`src/rtl/elevator_pkg.sv`:
```
// rtl/elevator_pkg.sv - shared types, constants and floor-vector helpers for the elevator request unit
package elevator_pkg;

    localparam int MAX_FLOORS = 16;

    typedef enum logic [1:0] {
        IDLE = 2'd0,
        UP   = 2'd1,
        DOWN = 2'd2
    } state_e;

    typedef logic [MAX_FLOORS-1:0] floor_vec_t;

    // Isolates the least significant set bit (0 when v is 0).
    function automatic floor_vec_t lowest_one(input floor_vec_t v);
        return v & (~v + floor_vec_t'(1));
    endfunction

    // Isolates the most significant set bit (0 when v is 0).
    function automatic floor_vec_t highest_one(input floor_vec_t v);
        floor_vec_t r;
        r = '0;
        for (int i = 0; i < MAX_FLOORS; i++) begin
            if (v[i]) r = floor_vec_t'(1) << i;
        end
        return r;
    endfunction

    // Floors strictly below a one-hot position; only meaningful for one-hot input.
    function automatic floor_vec_t mask_below(input floor_vec_t oh);
        return oh - floor_vec_t'(1);
    endfunction

    // Floors strictly above a one-hot position; only meaningful for one-hot input.
    function automatic floor_vec_t mask_above(input floor_vec_t oh);
        return ~(mask_below(oh) | oh);
    endfunction

    function automatic logic is_onehot(input floor_vec_t v);
        return (v != '0) && ((v & (v - floor_vec_t'(1))) == '0);
    endfunction

endpackage

```
`src/rtl/elevator_request_unit_if.sv`:
```
// rtl/elevator_request_unit_if.sv - link between the request unit and the motion stage
interface elevator_request_unit_if #(
    parameter int FLOORS = 4
);
    import elevator_pkg::*;

    logic [FLOORS-1:0] current_floor;
    logic              arrived;
    logic [FLOORS-1:0] target_floor;
    logic              target_valid;
    logic              dir_up;

    // Request unit side: publishes the target, consumes the car position.
    modport master (
        input  current_floor,
        input  arrived,
        output target_floor,
        output target_valid,
        output dir_up
    );

    // Motion stage side.
    modport slave (
        output current_floor,
        output arrived,
        input  target_floor,
        input  target_valid,
        input  dir_up
    );

endinterface

```
`src/rtl/elevator_request_unit_debounce_filter.sv`:
```
// rtl/elevator_request_unit_debounce_filter.sv - per-button synchroniser, counter debounce and rising-edge pulse
module debounce_filter
    import elevator_pkg::*;
#(
    parameter int DEBOUNCE_CYCLES = 16,
    parameter int CNT_W           = $clog2(DEBOUNCE_CYCLES + 1)
) (
    input  logic clk,
    input  logic rst,
    input  logic btn,
    output logic rise
);

    logic             sync1_q, sync1_d;
    logic             sync2_q, sync2_d;
    logic [CNT_W-1:0] cnt_q, cnt_d;
    logic             level_q, level_d;
    logic             rise_q, rise_d;

    // Count consecutive samples that differ from the accepted level; any sample
    // matching it (i.e. a bounce back) restarts the count from zero.
    always_comb begin
        sync1_d = btn;
        sync2_d = sync1_q;
        cnt_d   = '0;
        level_d = level_q;
        rise_d  = 1'b0;
        if (sync2_q != level_q) begin
            if (cnt_q == CNT_W'(DEBOUNCE_CYCLES - 1)) begin
                level_d = sync2_q;
                rise_d  = sync2_q;
            end else begin
                cnt_d = cnt_q + CNT_W'(1);
            end
        end
    end

    // Synchroniser, counter and filtered level registers.
    always_ff @(posedge clk or posedge rst) begin
        if (rst) begin
            sync1_q <= 1'b0;
            sync2_q <= 1'b0;
            cnt_q   <= '0;
            level_q <= 1'b0;
            rise_q  <= 1'b0;
        end else begin
            sync1_q <= sync1_d;
            sync2_q <= sync2_d;
            cnt_q   <= cnt_d;
            level_q <= level_d;
            rise_q  <= rise_d;
        end
    end

    assign rise = rise_q;

endmodule

```
`src/rtl/elevator_request_unit.sv`:
```
// rtl/elevator_request_unit.sv - debounced call latch with SCAN target selection (optional CALL_CANCEL_EN)
module elevator_request_unit
    import elevator_pkg::*;
#(
    parameter int FLOORS          = 4,
    parameter int DEBOUNCE_CYCLES = 16,
    parameter int CNT_W           = $clog2(DEBOUNCE_CYCLES + 1)
) (
    input  logic                    clk,
    input  logic                    rst,
    input  logic [FLOORS-1:0]       bt_floor,
    output logic [FLOORS-1:0]       pending_calls,
    output logic                    busy,
    elevator_request_unit_if.master car
);

    logic [FLOORS-1:0] rise;
    logic [FLOORS-1:0] pending_q, pending_d;
    state_e            state_q, state_d;
    logic [FLOORS-1:0] target_q, target_d;
    logic              target_valid_q, target_valid_d;
    logic              dir_up_q, dir_up_d;

    floor_vec_t        cur16;
    logic              cur_ok;
    logic [FLOORS-1:0] clr, set_v, cancel, above, below;

    for (genvar i = 0; i < FLOORS; i++) begin : g_btn
        debounce_filter #(
            .DEBOUNCE_CYCLES(DEBOUNCE_CYCLES),
            .CNT_W          (CNT_W)
        ) u_debounce (
            .clk (clk),
            .rst (rst),
            .btn (bt_floor[i]),
            .rise(rise[i])
        );
    end

    // Next pending set: new calls latch, arrival clears the car's floor (clear wins).
    always_comb begin
        cur16  = floor_vec_t'(car.current_floor);
        cur_ok = is_onehot(cur16);
        clr    = (car.arrived && cur_ok) ? car.current_floor : '0;
`ifdef CALL_CANCEL_EN
        set_v  = rise & ~pending_q;
        cancel = rise & pending_q;
`else
        set_v  = rise;
        cancel = '0;
`endif
        pending_d = (pending_q | set_v) & ~clr & ~cancel;
        above     = FLOORS'(mask_above(cur16)) & pending_d;
        below     = FLOORS'(mask_below(cur16)) & pending_d;
    end

    // SCAN direction decision and the registered target it implies; an invalid
    // car position freezes the decision and the published target.
    always_comb begin
        state_d        = state_q;
        target_d       = target_q;
        target_valid_d = target_valid_q;
        dir_up_d       = dir_up_q;
        if (cur_ok) begin
            case (state_q)
                IDLE: begin
                    if (above != '0)      state_d = UP;
                    else if (below != '0) state_d = DOWN;
                end
                UP: begin
                    if (above == '0) state_d = (below != '0) ? DOWN : IDLE;
                end
                DOWN: begin
                    if (below == '0) state_d = (above != '0) ? UP : IDLE;
                end
                default: state_d = IDLE;
            endcase
            case (state_d)
                UP: begin
                    target_d       = FLOORS'(lowest_one(floor_vec_t'(above)));
                    target_valid_d = 1'b1;
                    dir_up_d       = 1'b1;
                end
                DOWN: begin
                    target_d       = FLOORS'(highest_one(floor_vec_t'(below)));
                    target_valid_d = 1'b1;
                    dir_up_d       = 1'b0;
                end
                default: begin
                    target_d       = '0;
                    target_valid_d = 1'b0;
                end
            endcase
        end
    end

    // Pending register, FSM state and registered outputs.
    always_ff @(posedge clk or posedge rst) begin
        if (rst) begin
            pending_q      <= '0;
            state_q        <= IDLE;
            target_q       <= '0;
            target_valid_q <= 1'b0;
            dir_up_q       <= 1'b1;
        end else begin
            pending_q      <= pending_d;
            state_q        <= state_d;
            target_q       <= target_d;
            target_valid_q <= target_valid_d;
            dir_up_q       <= dir_up_d;
        end
    end

    assign pending_calls    = pending_q;
    assign busy             = (state_q != IDLE);
    assign car.target_floor = target_q;
    assign car.target_valid = target_valid_q;
    assign car.dir_up       = dir_up_q;

endmodule
```
`src/flat_wrapper.sv`:
```
// flat-port wrapper written by rule: the top's interface ports become plain ports
module elevator_request_unit_flat import elevator_pkg::*;
#(
    parameter int FLOORS          = 4,
    parameter int DEBOUNCE_CYCLES = 16,
    parameter int CNT_W           = $clog2(DEBOUNCE_CYCLES + 1)
)
  (clk, rst, bt_floor, pending_calls, busy, car_current_floor, car_arrived, car_target_floor, car_target_valid, car_dir_up);
  elevator_request_unit_if #(.FLOORS(FLOORS)) car_i ();
  input  logic clk;
  input  logic rst;
  input  logic [FLOORS-1:0] bt_floor;
  output logic [FLOORS-1:0] pending_calls;
  output logic busy;
  input wire logic [$bits(car_i.current_floor)-1:0] car_current_floor;
  input wire logic [$bits(car_i.arrived)-1:0] car_arrived;
  output wire logic [$bits(car_i.target_floor)-1:0] car_target_floor;
  output wire logic [$bits(car_i.target_valid)-1:0] car_target_valid;
  output wire logic [$bits(car_i.dir_up)-1:0] car_dir_up;
  assign car_i.current_floor = car_current_floor;
  assign car_i.arrived = car_arrived;
  assign car_target_floor = car_i.target_floor;
  assign car_target_valid = car_i.target_valid;
  assign car_dir_up = car_i.dir_up;
  elevator_request_unit #(.FLOORS(FLOORS), .DEBOUNCE_CYCLES(DEBOUNCE_CYCLES), .CNT_W(CNT_W)) u_core (.clk(clk), .rst(rst), .bt_floor(bt_floor), .pending_calls(pending_calls), .busy(busy), .car(car_i));
endmodule
```
`config.mk`:
```
export PLATFORM = asap7
export DESIGN_NAME = elevator_request_unit_flat
export DESIGN_NICKNAME = d
export VERILOG_FILES = /design/src/rtl/elevator_pkg.sv /design/src/rtl/elevator_request_unit_if.sv /design/src/rtl/elevator_request_unit_debounce_filter.sv /design/src/rtl/elevator_request_unit.sv /design/src/flat_wrapper.sv
export SDC_FILE = /design/constraint.sdc
export NUM_CORES = 1
export LEC_CHECK = 0
export ABC_AREA = 1
export BUFFER_PORTS_ARGS = -buffer_cell BUFx4_ASAP7_75t_R
export CAP_MARGIN = 10
export CORE_MARGIN = 1
export CORE_UTILIZATION = 59
export CORNER = WC
export DETAILED_ROUTE_END_ITERATION = 8
export PLACE_DENSITY_LB_ADDON = 0.08
export SYNTH_ARGS = -nofsm -noshare
export SYNTH_HDL_FRONTEND = slang
export SYNTH_SLANG_ARGS = --single-unit
```
`constraint.sdc`:
```
# times in ps, capacitances in fF
create_clock -name clk -period 480 [get_ports clk]
set_input_delay 0 -clock clk [delete_from_list [all_inputs] [get_ports clk]]
set_output_delay 0 -clock clk [all_outputs]
set_load 10 [all_outputs]
```
Yosys cells after proc, flatten, opt, wreduce, memory -nomap -nowiden
Cells that the tools add are included.

word-level totals
  bits in registers = 48
  bits of input ports = 11
  output and inout bits = 11
  logic and storage cells = 102

cells by class
  add/sub/neg operators = 6
  eq/ne operators = 12
  multiplexer cells = 32
  bitwise logic cells = 10
  reduce and logical (&&, ||, !) cells = 17

operator list
  cell                                                 number
  two-way mux 5 bit                                    8
  adder 5 x 1 -> 5 bit, second input constant          4
  equality test 5 x 4 -> 1 bit, second input constant  4
  AND 4 x 16 -> 16 bit                                 1
  AND 4 bit                                            4
  logical NOT 16 bit                                   1
  two-way mux 2 bit                                    7
  NOT 4 bit                                            3
  nonzero test 4 bit                                   3
  two-way mux 1 bit                                    11
  AND reduction 2 bit                                  5
  logical NOT 4 bit                                    2
  two-way mux 4 bit                                    2
  OR 4 bit                                             2
  one-hot mux 4 bit (2 select lines)                   1
  one-hot mux 2 bit (3 select lines)                   1
  subtractor 4 x 1 -> 5 bit, second input constant     1
  adder 4 x 1 -> 4 bit, second input constant          1
  equality test 2 x 1 -> 1 bit, second input constant  2
  equality test 2 bit, second input constant           2
  inequality test 1 bit                                4
  nonzero test 2 bit                                   2
  two-way mux 3 bit                                    1
  logical AND 1 bit                                    2
  3 further kinds                                      3

Logic depth before layout (Yosys ltp)
Gate-level depths: netlist of the first run.

  depth after elaboration = 17
  mapped depth = 10
  depth with buffers taken out = 9

Modules after synthesis
From an unflattened synthesis of the first run, not the netlist that was laid out.

unflattened totals
  cells, all modules = 234
  area, all modules = 35.940 um^2

modules (own cells, without submodules)
  module                 instances  cells an instance  area an instance (um^2)  sequential area each (um^2)
  debounce_filter        4          33                 5.745                    3.412
  elevator_request_unit  1          102                12.962                   4.549

Least setup slack after synthesis of the first run
No wires, ideal clock.

  path type = flip-flop to flip-flop
  start = register u_core.pending_q[1], in the netlist u_core.pending_calls[1]
  end = register u_core.dir_up_q, in the netlist u_core.car.dir_up
  library setup time = 37.3 ps
  arrival = 361.8 ps
  data required time = 442.7 ps
  setup slack = 80.9 ps
  stages on the path, launching flop included = 10
  buffers on the path = 0
  clock period less this slack = 399.1 ps
  path through = DFFASRHQNx1 -> AND2x2 -> OR3x1 -> AND2x2 -> NAND2x1 -> NAND2x1 -> NAND3x2 -> INVx3 -> AND2x4 -> AOI21x1

on the way
  word-level cells in the longest chain between the ends = 11
  elaborated cells between the ends (all ways) = 21
  those cells by class = eq/ne (2); mux (9); bitwise (4); reduce/logical (6)

ends and longest elaborated chain
  what                                                                 RTL line                                                                               source
  start: declaration                                                   elevator_request_unit.sv:18                                                            logic [FLOORS-1:0] pending_q, pending_d;
  start signal: assignment                                             elevator_request_unit.sv:106                                                           pending_q <= pending_d;
  OR 4 bit *                                                           elevator_request_unit.sv:52                                                            pending_d = (pending_q | set_v) & ~clr & ~cancel;
  AND 4 bit *                                                          elevator_request_unit.sv:52
  AND 4 bit, on equally long branches                                  elevator_request_unit.sv:53, elevator_request_unit.sv:54
  nonzero test 4 bit, on equally long branches                         --
  two-way mux 1 bit (tied with other cells)                            elevator_request_unit.sv:74                                                            if (below == '0) state_d = (above != '0) ? UP : IDLE;
  two-way mux 2 bit, on equally long branches                          elevator_request_unit.sv:74, elevator_request_unit.sv:67, elevator_request_unit.sv:71
  one-hot mux 2 bit (3 select lines) *                                 elevator_request_unit.sv:65                                                            case (state_q)
  two-way mux 2 bit *                                                  elevator_request_unit.sv:64                                                            if (cur_ok) begin
  equality test 2 x 1 -> 1 bit or equality test 2 bit (tied branches)  elevator_request_unit.sv:78                                                            case (state_d)
  nonzero test 2 bit (no line)                                         --
  AND reduction 2 bit (no line)                                        --
  end signal: assignment                                               elevator_request_unit.sv:110                                                           dir_up_q <= dir_up_d;
  end: declaration                                                     elevator_request_unit.sv:22                                                            logic dir_up_q, dir_up_d;

Mark *: on every way between the ends. The rest lies on a longest branch, timed or not. The select of a mux whose other input is x is not followed.
A chain may end at the register's enable or synchronous reset.

Worst setup path after layout of the first run
Ends and elaborated chain as after synthesis.

==> results of run 1 <==
==> sequential cells by signal, indices dropped and copies added, names as in the netlist <==
name	count
u_core.state_q	2
u_core.g_btn.u_debounce.rise	4
u_core.car.dir_up	1
u_core.g_btn.u_debounce.sync1_q	4
u_core.pending_calls	4
u_core.g_btn.u_debounce.sync2_q	4
u_core.g_btn.u_debounce.level_q	4
u_core.g_btn.u_debounce.cnt_q	20
u_core.car.target_valid	1
u_core.car.target_floor	4
==> stage by stage <==
stage               cells  setup WS, ps  cell area (um^2)  hold WS, ps
global placement      353          73.2              39.3         18.5
floorplan             278          80.9              35.7        -18.9
finish                388          66.0              42.0         9.26
CTS                   388          65.7              42.0         6.00
detailed placement    353          69.6              39.3         18.6
global route          388          49.7              42.0         7.82
==> cell usage after synthesis, drive strengths merged <==
cell type | number | area share, %
INV | 56 | 7.4
DFFASRHQN | 48 | 54
NOR2 | 23 | 6.3
NAND2 | 21 | 5.6
AND2 | 18 | 4.9
AND3 | 18 | 4.7
AO21 | 12 | 3.1
AOI21 | 6 | 2.1
NAND3 | 5 | 3.2
OAI21 | 5 | 1.7
XNOR2 | 4 | 1.9
OA21 | 3 | 0.91
OR5 | 3 | 1.0
AO22 | 2 | 0.82
OR3 | 2 | 0.52
AND4 | 1 | 0.30
BUF | 1 | 0.43
OR2 | 1 | 0.26
TIEHI | 1 | 0.13
XOR2 | 1 | 0.48
==> cells by family after synthesis <==
logic type	share of synthesized area [%]
DFF	54.1
and+or+nand+nor	26.8
other	0.130
AOI/OAI and AO/OA	8.68
buffers and inverters	7.85
xor gates and xnor gates	2.39
==> power by group through the flow <==
stage / combinational, W / sequential (W) / clock (W)
6_report: 0.0000361 / 0.0000682 / 0.0000434
5_1_grt: 0.0000379 / 0.0000684 / 0.0000462
4_1_cts: 0.0000360 / 0.0000682 / 0.0000439
3_5_place_dp: 0.0000330 / 0.0000702 / 0
3_3_place_gp: 0.0000328 / 0.0000701 / 0
2_1_floorplan: 0.0000256 / 0.0000698 / 0
==> per-layer routing <==
layer / track usage, % / up-vias / part of all wire, % / wire, um
M4: 2.30 / 19 / 8.0 / 39
M7: 0 / - / 0 / 0
M1: - / 855 / - / -
M2: 15.1 / 1154 / 35 / 168
M3: 15.6 / 99 / 53 / 257
M6: 0 / 0 / 0 / 0
M5: 2.74 / 0 / 3.9 / 19
==> cell usage in the layout (no fill, tap or decap), drive strengths merged <==
master	synthesis	routed
AND2	18	18
AND3	18	18
AND4	1	1
AO21	12	12
AO22	2	2
AOI21	6	6
BUF	1	57
DFFASRHQN	48	48
INV	56	56
NAND2	21	21
NAND3	5	5
NOR2	23	23
OA21	3	3
OAI21	5	5
OR2	1	1
OR3	2	2
OR5	3	3
TIEHI	1	48
XNOR2	4	4
XOR2	1	1
==> area by class of cell <==
type | instances | area (um^2) | area share (%)
Inverter | 56 | 2.51 | 5.97
Clock buffer | 7 | 0.642 | 1.53
Tie cell | 48 | 2.10 | 5.00
Sequential cell | 48 | 18.2 | 43.3
Multi-Input combinational cell | 125 | 12.7 | 30.3
Timing Repair Buffer | 50 | 4.27 | 10.2
Tap cell | 54 | 1.57 | 3.75
==> worst max-delay path, delay by kind of cell (launching register included) <==
family                 cells  cell delay [ps]
and+or+nand+nor            7              247
AOI/OAI and AO/OA          1               16
buffers and inverters      1               20
DFF                        1              103
==> what timing repair did <==
item                                    in CTS  in global routing
hold buffers                                28                  0
hold endpoints to repair                    22                  0
endpoints found under the setup margin       0                  0
==> worst max-delay path by stage <==
stage	startpoint	endpoint	slack (ps)
5_1_grt	u_core.pending_calls[1]	u_core.car.dir_up	50
2_1_floorplan	u_core.pending_calls[1]	u_core.car.dir_up	81
3_5_place_dp	u_core.pending_calls[1]	u_core.car.dir_up	70
3_3_place_gp	u_core.pending_calls[1]	u_core.car.dir_up	73
6_report	u_core.pending_calls[1]	u_core.car.dir_up	66
4_1_cts	u_core.pending_calls[1]	u_core.car.dir_up	66
==> flow_metrics.tcl, run 1 <==
set metrics [dict create \
    r2r_cells 9 \
    wirelength_um 485 \
    n_antenna_cell 0 \
    max_freq_mhz 2420 \
    slew_violations 0 \
    initial_core_util_pct 61.4 \
    fp.dieW_um 9.55 \
    critPathMaxStageDelay_ps 103 \
    worst_pin_slew_ps 142 \
    pwr-share-clk_pct 29.4 \
    hold_violations 0 \
    grt_usage_pct 7.33 \
    synthesis.instances 231 \
    drive_above_1_share_pct 27.8 \
    cp-end-kind "register" \
    cts_num_sinks 48 \
    status "complete, no violations" \
    comb_power_share_pct 24.5 \
    fin_total_pwr_w 0.000148 \
    crit_path_start_kind "register" \
    grt_max_degree 33 \
    reg2reg_to "u_core.car.dir_up" \
    critPathKind "reg -> reg" \
    drc 0 \
    sequentialPowerShare_pct 46.1 \
    r2r_setup_slack_ps 66 \
    viasPerCell 5.48 \
    finalNetCount 345 \
    drtPass1Iterations 3 \
    post-route-util_pct 76.8 \
    worstSkewPairLatency_ps 83 \
    clockBufferDepth 2 \
    min_from "car_current_floor[0]" \
    switchingPower_w 0.0000524 \
    yosysSeqAreaShare_pct 54.1 \
    setup_viol 0 \
    ys_warn_count 1 \
    h-tree-depth 2 \
    cts_resized 0 \
    grt_pass1_wl_um 848 \
    core_um2 54.7 \
    die_h_um 9.55 \
    ys_ff_latch 48 \
    clockRootBuffer "BUFx2" \
    num_vias 2127 \
    nFillCells 277 \
    fin_skew_ps 10.4 \
    synth.distinct_cells 27 \
    cts_buffers 5 \
    cp.required_ps 533 \
    dp_hpwl_um 351 \
    rsz0062_at_grt "false" \
    cp_max_fo 3 \
    port_buffers 21 \
    layout_worst_path_cycle_share_pct 86.3 \
    irDropWorstVdd_uv 1310 \
    netlist_area_um2 33.6 \
    wire_per_inst_um 1.25 \
    hp-class "in -> reg" \
    clk_pin_slew_ps 59 \
    floorplan.rows 27 \
    p_leak_nw 413 \
    path_cells "AND2x2 -> OR3x1 -> AND2x2 -> NAND2x1 -> NAND2x1 -> NAND3x2 -> INVx3 -> AND2x4 -> AOI21x1" \
    cts_tree "built" \
    totalNegativeSetupSlack_ps 0 \
    finalCriticalPeriod_ps 414 \
    gp_congestion 0.553 \
    ant_nets 0 \
    worstHoldPathCells 5 \
    drv_cap 0 \
    p_per_area_nw_per_um2 3520 \
    p_int_w 0.0000949 \
    crit_slowest_cell "DFFASRHQNx1" \
    cp_data_arrival_time_ps 467 \
    swShare_pct 35.5 \
    fp.dieArea_um2 91.1 \
    r2r_start "u_core.pending_calls[1]" \
    overflow 0 \
    drt_iter0_markers 30 \
    post-cts-setup-buffers 0 \
    grt_pass1_vias 2061 \
    area_delta_synth_final_pct 25.0 \
    io_pins 22 \
    min_to "u_core.car.target_floor[0]" \
    relSlewSlack_pct 55.8 \
    synth_area_per_cell_um2 0.145 \
]
Note: power is estimated with default switching activity, not from simulation.
==> run 2: changes to the inputs <==
==> constraint.sdc (replaced) <==
# times in ps, capacitances in fF
create_clock -name clk -period 480 [get_ports clk]
set_input_delay 24 -clock clk [delete_from_list [all_inputs] [get_ports clk]]
set_output_delay 24 -clock clk [all_outputs]
set_load 10 [all_outputs]
==> flow_metrics.tcl, run 2 (synthesis gave the netlist of run 1 again) <==
set metrics [dict create \
    status "complete, no violations" \
    cts_num_sinks 48 \
    irDropWorstVdd_uv 1020 \
    die_h_um 9.55 \
    setup_viol 0 \
    drv_cap 0 \
    n_antenna_cell 0 \
    cts_tree "built" \
    p_leak_nw 402 \
    postCtsHoldBufs 17 \
    layout_common_cells "INVx1, DFFASRHQNx1, TIEHIx1" \
    rsz0062_at_grt "false" \
    clk_pin_slew_ps 63 \
    clockRootBuffer "BUFx2" \
    drt_iter0_markers 13 \
    finalCriticalPeriod_ps 421 \
    core_um2 54.7 \
    wire_per_inst_um 1.21 \
    post-cts-setup-buffers 0 \
    layout_worst_path_cycle_share_pct 87.8 \
    dp_hpwl_um 343 \
    initial_core_util_pct 61.4 \
    worstSkewPairLatency_ps 82 \
    overflow 0 \
    drc 0 \
    finalNetCount 334 \
    max_freq_mhz 2370 \
    num_vias 2054 \
    r2r_cells 9 \
    fin_skew_ps 8.13 \
    place_inst 353 \
    area_delta_synth_final_pct 22.8 \
    crit_path_start_kind "register" \
    hold_violations 0 \
    clockBufferDepth 2 \
    slew_violations 0 \
    cp-end-kind "register" \
    holdWs_ps 8.94 \
    totalNegativeSetupSlack_ps 0 \
    cp_max_fo 3 \
    design_area_um2 41.3 \
    grt_pass1_vias 1890 \
    p_per_area_nw_per_um2 3560 \
    ant_nets 0 \
    h-tree-depth 2 \
    cp_data_arrival_time_ps 476 \
    drtPass1Iterations 3 \
    floorplan.rows 27 \
    grt_max_degree 30 \
    dpl_cell_area_um2 39.3 \
    relSlewSlack_pct 58.0 \
    final_common_cell "INVx1" \
    cp.required_ps 535 \
    worst_pin_slew_ps 134 \
    port_buffers 21 \
    critPathKind "reg -> reg" \
    viasPerCell 5.43 \
    grt_usage_pct 6.75 \
    stdcell_count 378 \
    hp-class "in -> reg" \
    gp_congestion 0.532 \
    wirelength_um 456 \
    r2r_setup_slack_ps 59 \
    grt_pass1_wl_um 778 \
    worstHoldPathCells 4 \
    fp.dieW_um 9.55 \
    largest_reg_flops 20 \
    cts_buffers 5 \
    fp.dieArea_um2 91.1 \
    drive_above_1_share_pct 25.6 \
    cts_resized 0 \
    largest-register "u_core.g_btn.u_debounce.cnt_q" \
    fin_total_pwr_w 0.000147 \
    io_pins 22 \
]
run 2: metal layers:
metal  share of wire [%]  global-route usage [%]  routed length [um]
M7                     0                       0                   0
M6                     0                       0                   0
M5                   3.5                    2.69                  16
M4                   6.6                    2.30                  30
M3                    53                    14.7                 242
M2                    37                    13.3                 167
run 2: metrics by stage:
step                util [%]  setup slack [ps]
finish                  75.4              58.6
global route            75.4              42.2
CTS                     75.4              57.6
detailed placement      71.9              68.5
global placement        71.9              72.8
floorplan                  -              80.9
run 2: critical path: stages (launching register included):
cell         delay [ps]
DFFASRHQNx1         104
AND2x2               41
OR3x1                52
AND2x2               42
NAND2x1              23
NAND2x1              32
NAND3x2              33
INVx3                20
AND2x4               31
AOI21x1              16
run 2: power breakdown:
part / internal [W] / leakage [nW] / switching (W)
Combinational: 0.0000126 / 294 / 0.0000219
Clock: 0.0000163 / 10.4 / 0.0000278
Sequential: 0.0000647 / 97.0 / 0.00000336
run 2: final cells by class:
class	instances	area (um^2)
multi-input combinational	125	12.7
sequential	48	18.2
clock inverter	1	0.0875
tie	48	2.10
inverter	56	2.51
fill	278	13.4
tap	54	1.57
timing repair buffer	39	3.47
clock buffer	7	0.612
run 2: final timing paths:
kind / startpoint / to
max: u_core.pending_calls[1] / u_core.car.dir_up
min: car_current_floor[0] / u_core.car.target_floor[1]
max reg2reg: u_core.pending_calls[1] / u_core.car.dir_up
min reg2reg: u_core.g_btn[1].u_debounce.sync1_q / u_core.g_btn[1].u_debounce.sync2_q
max in group asynchronous: rst / u_core.g_btn[1].u_debounce.rise
min in group asynchronous: rst / u_core.g_btn[3].u_debounce.level_q
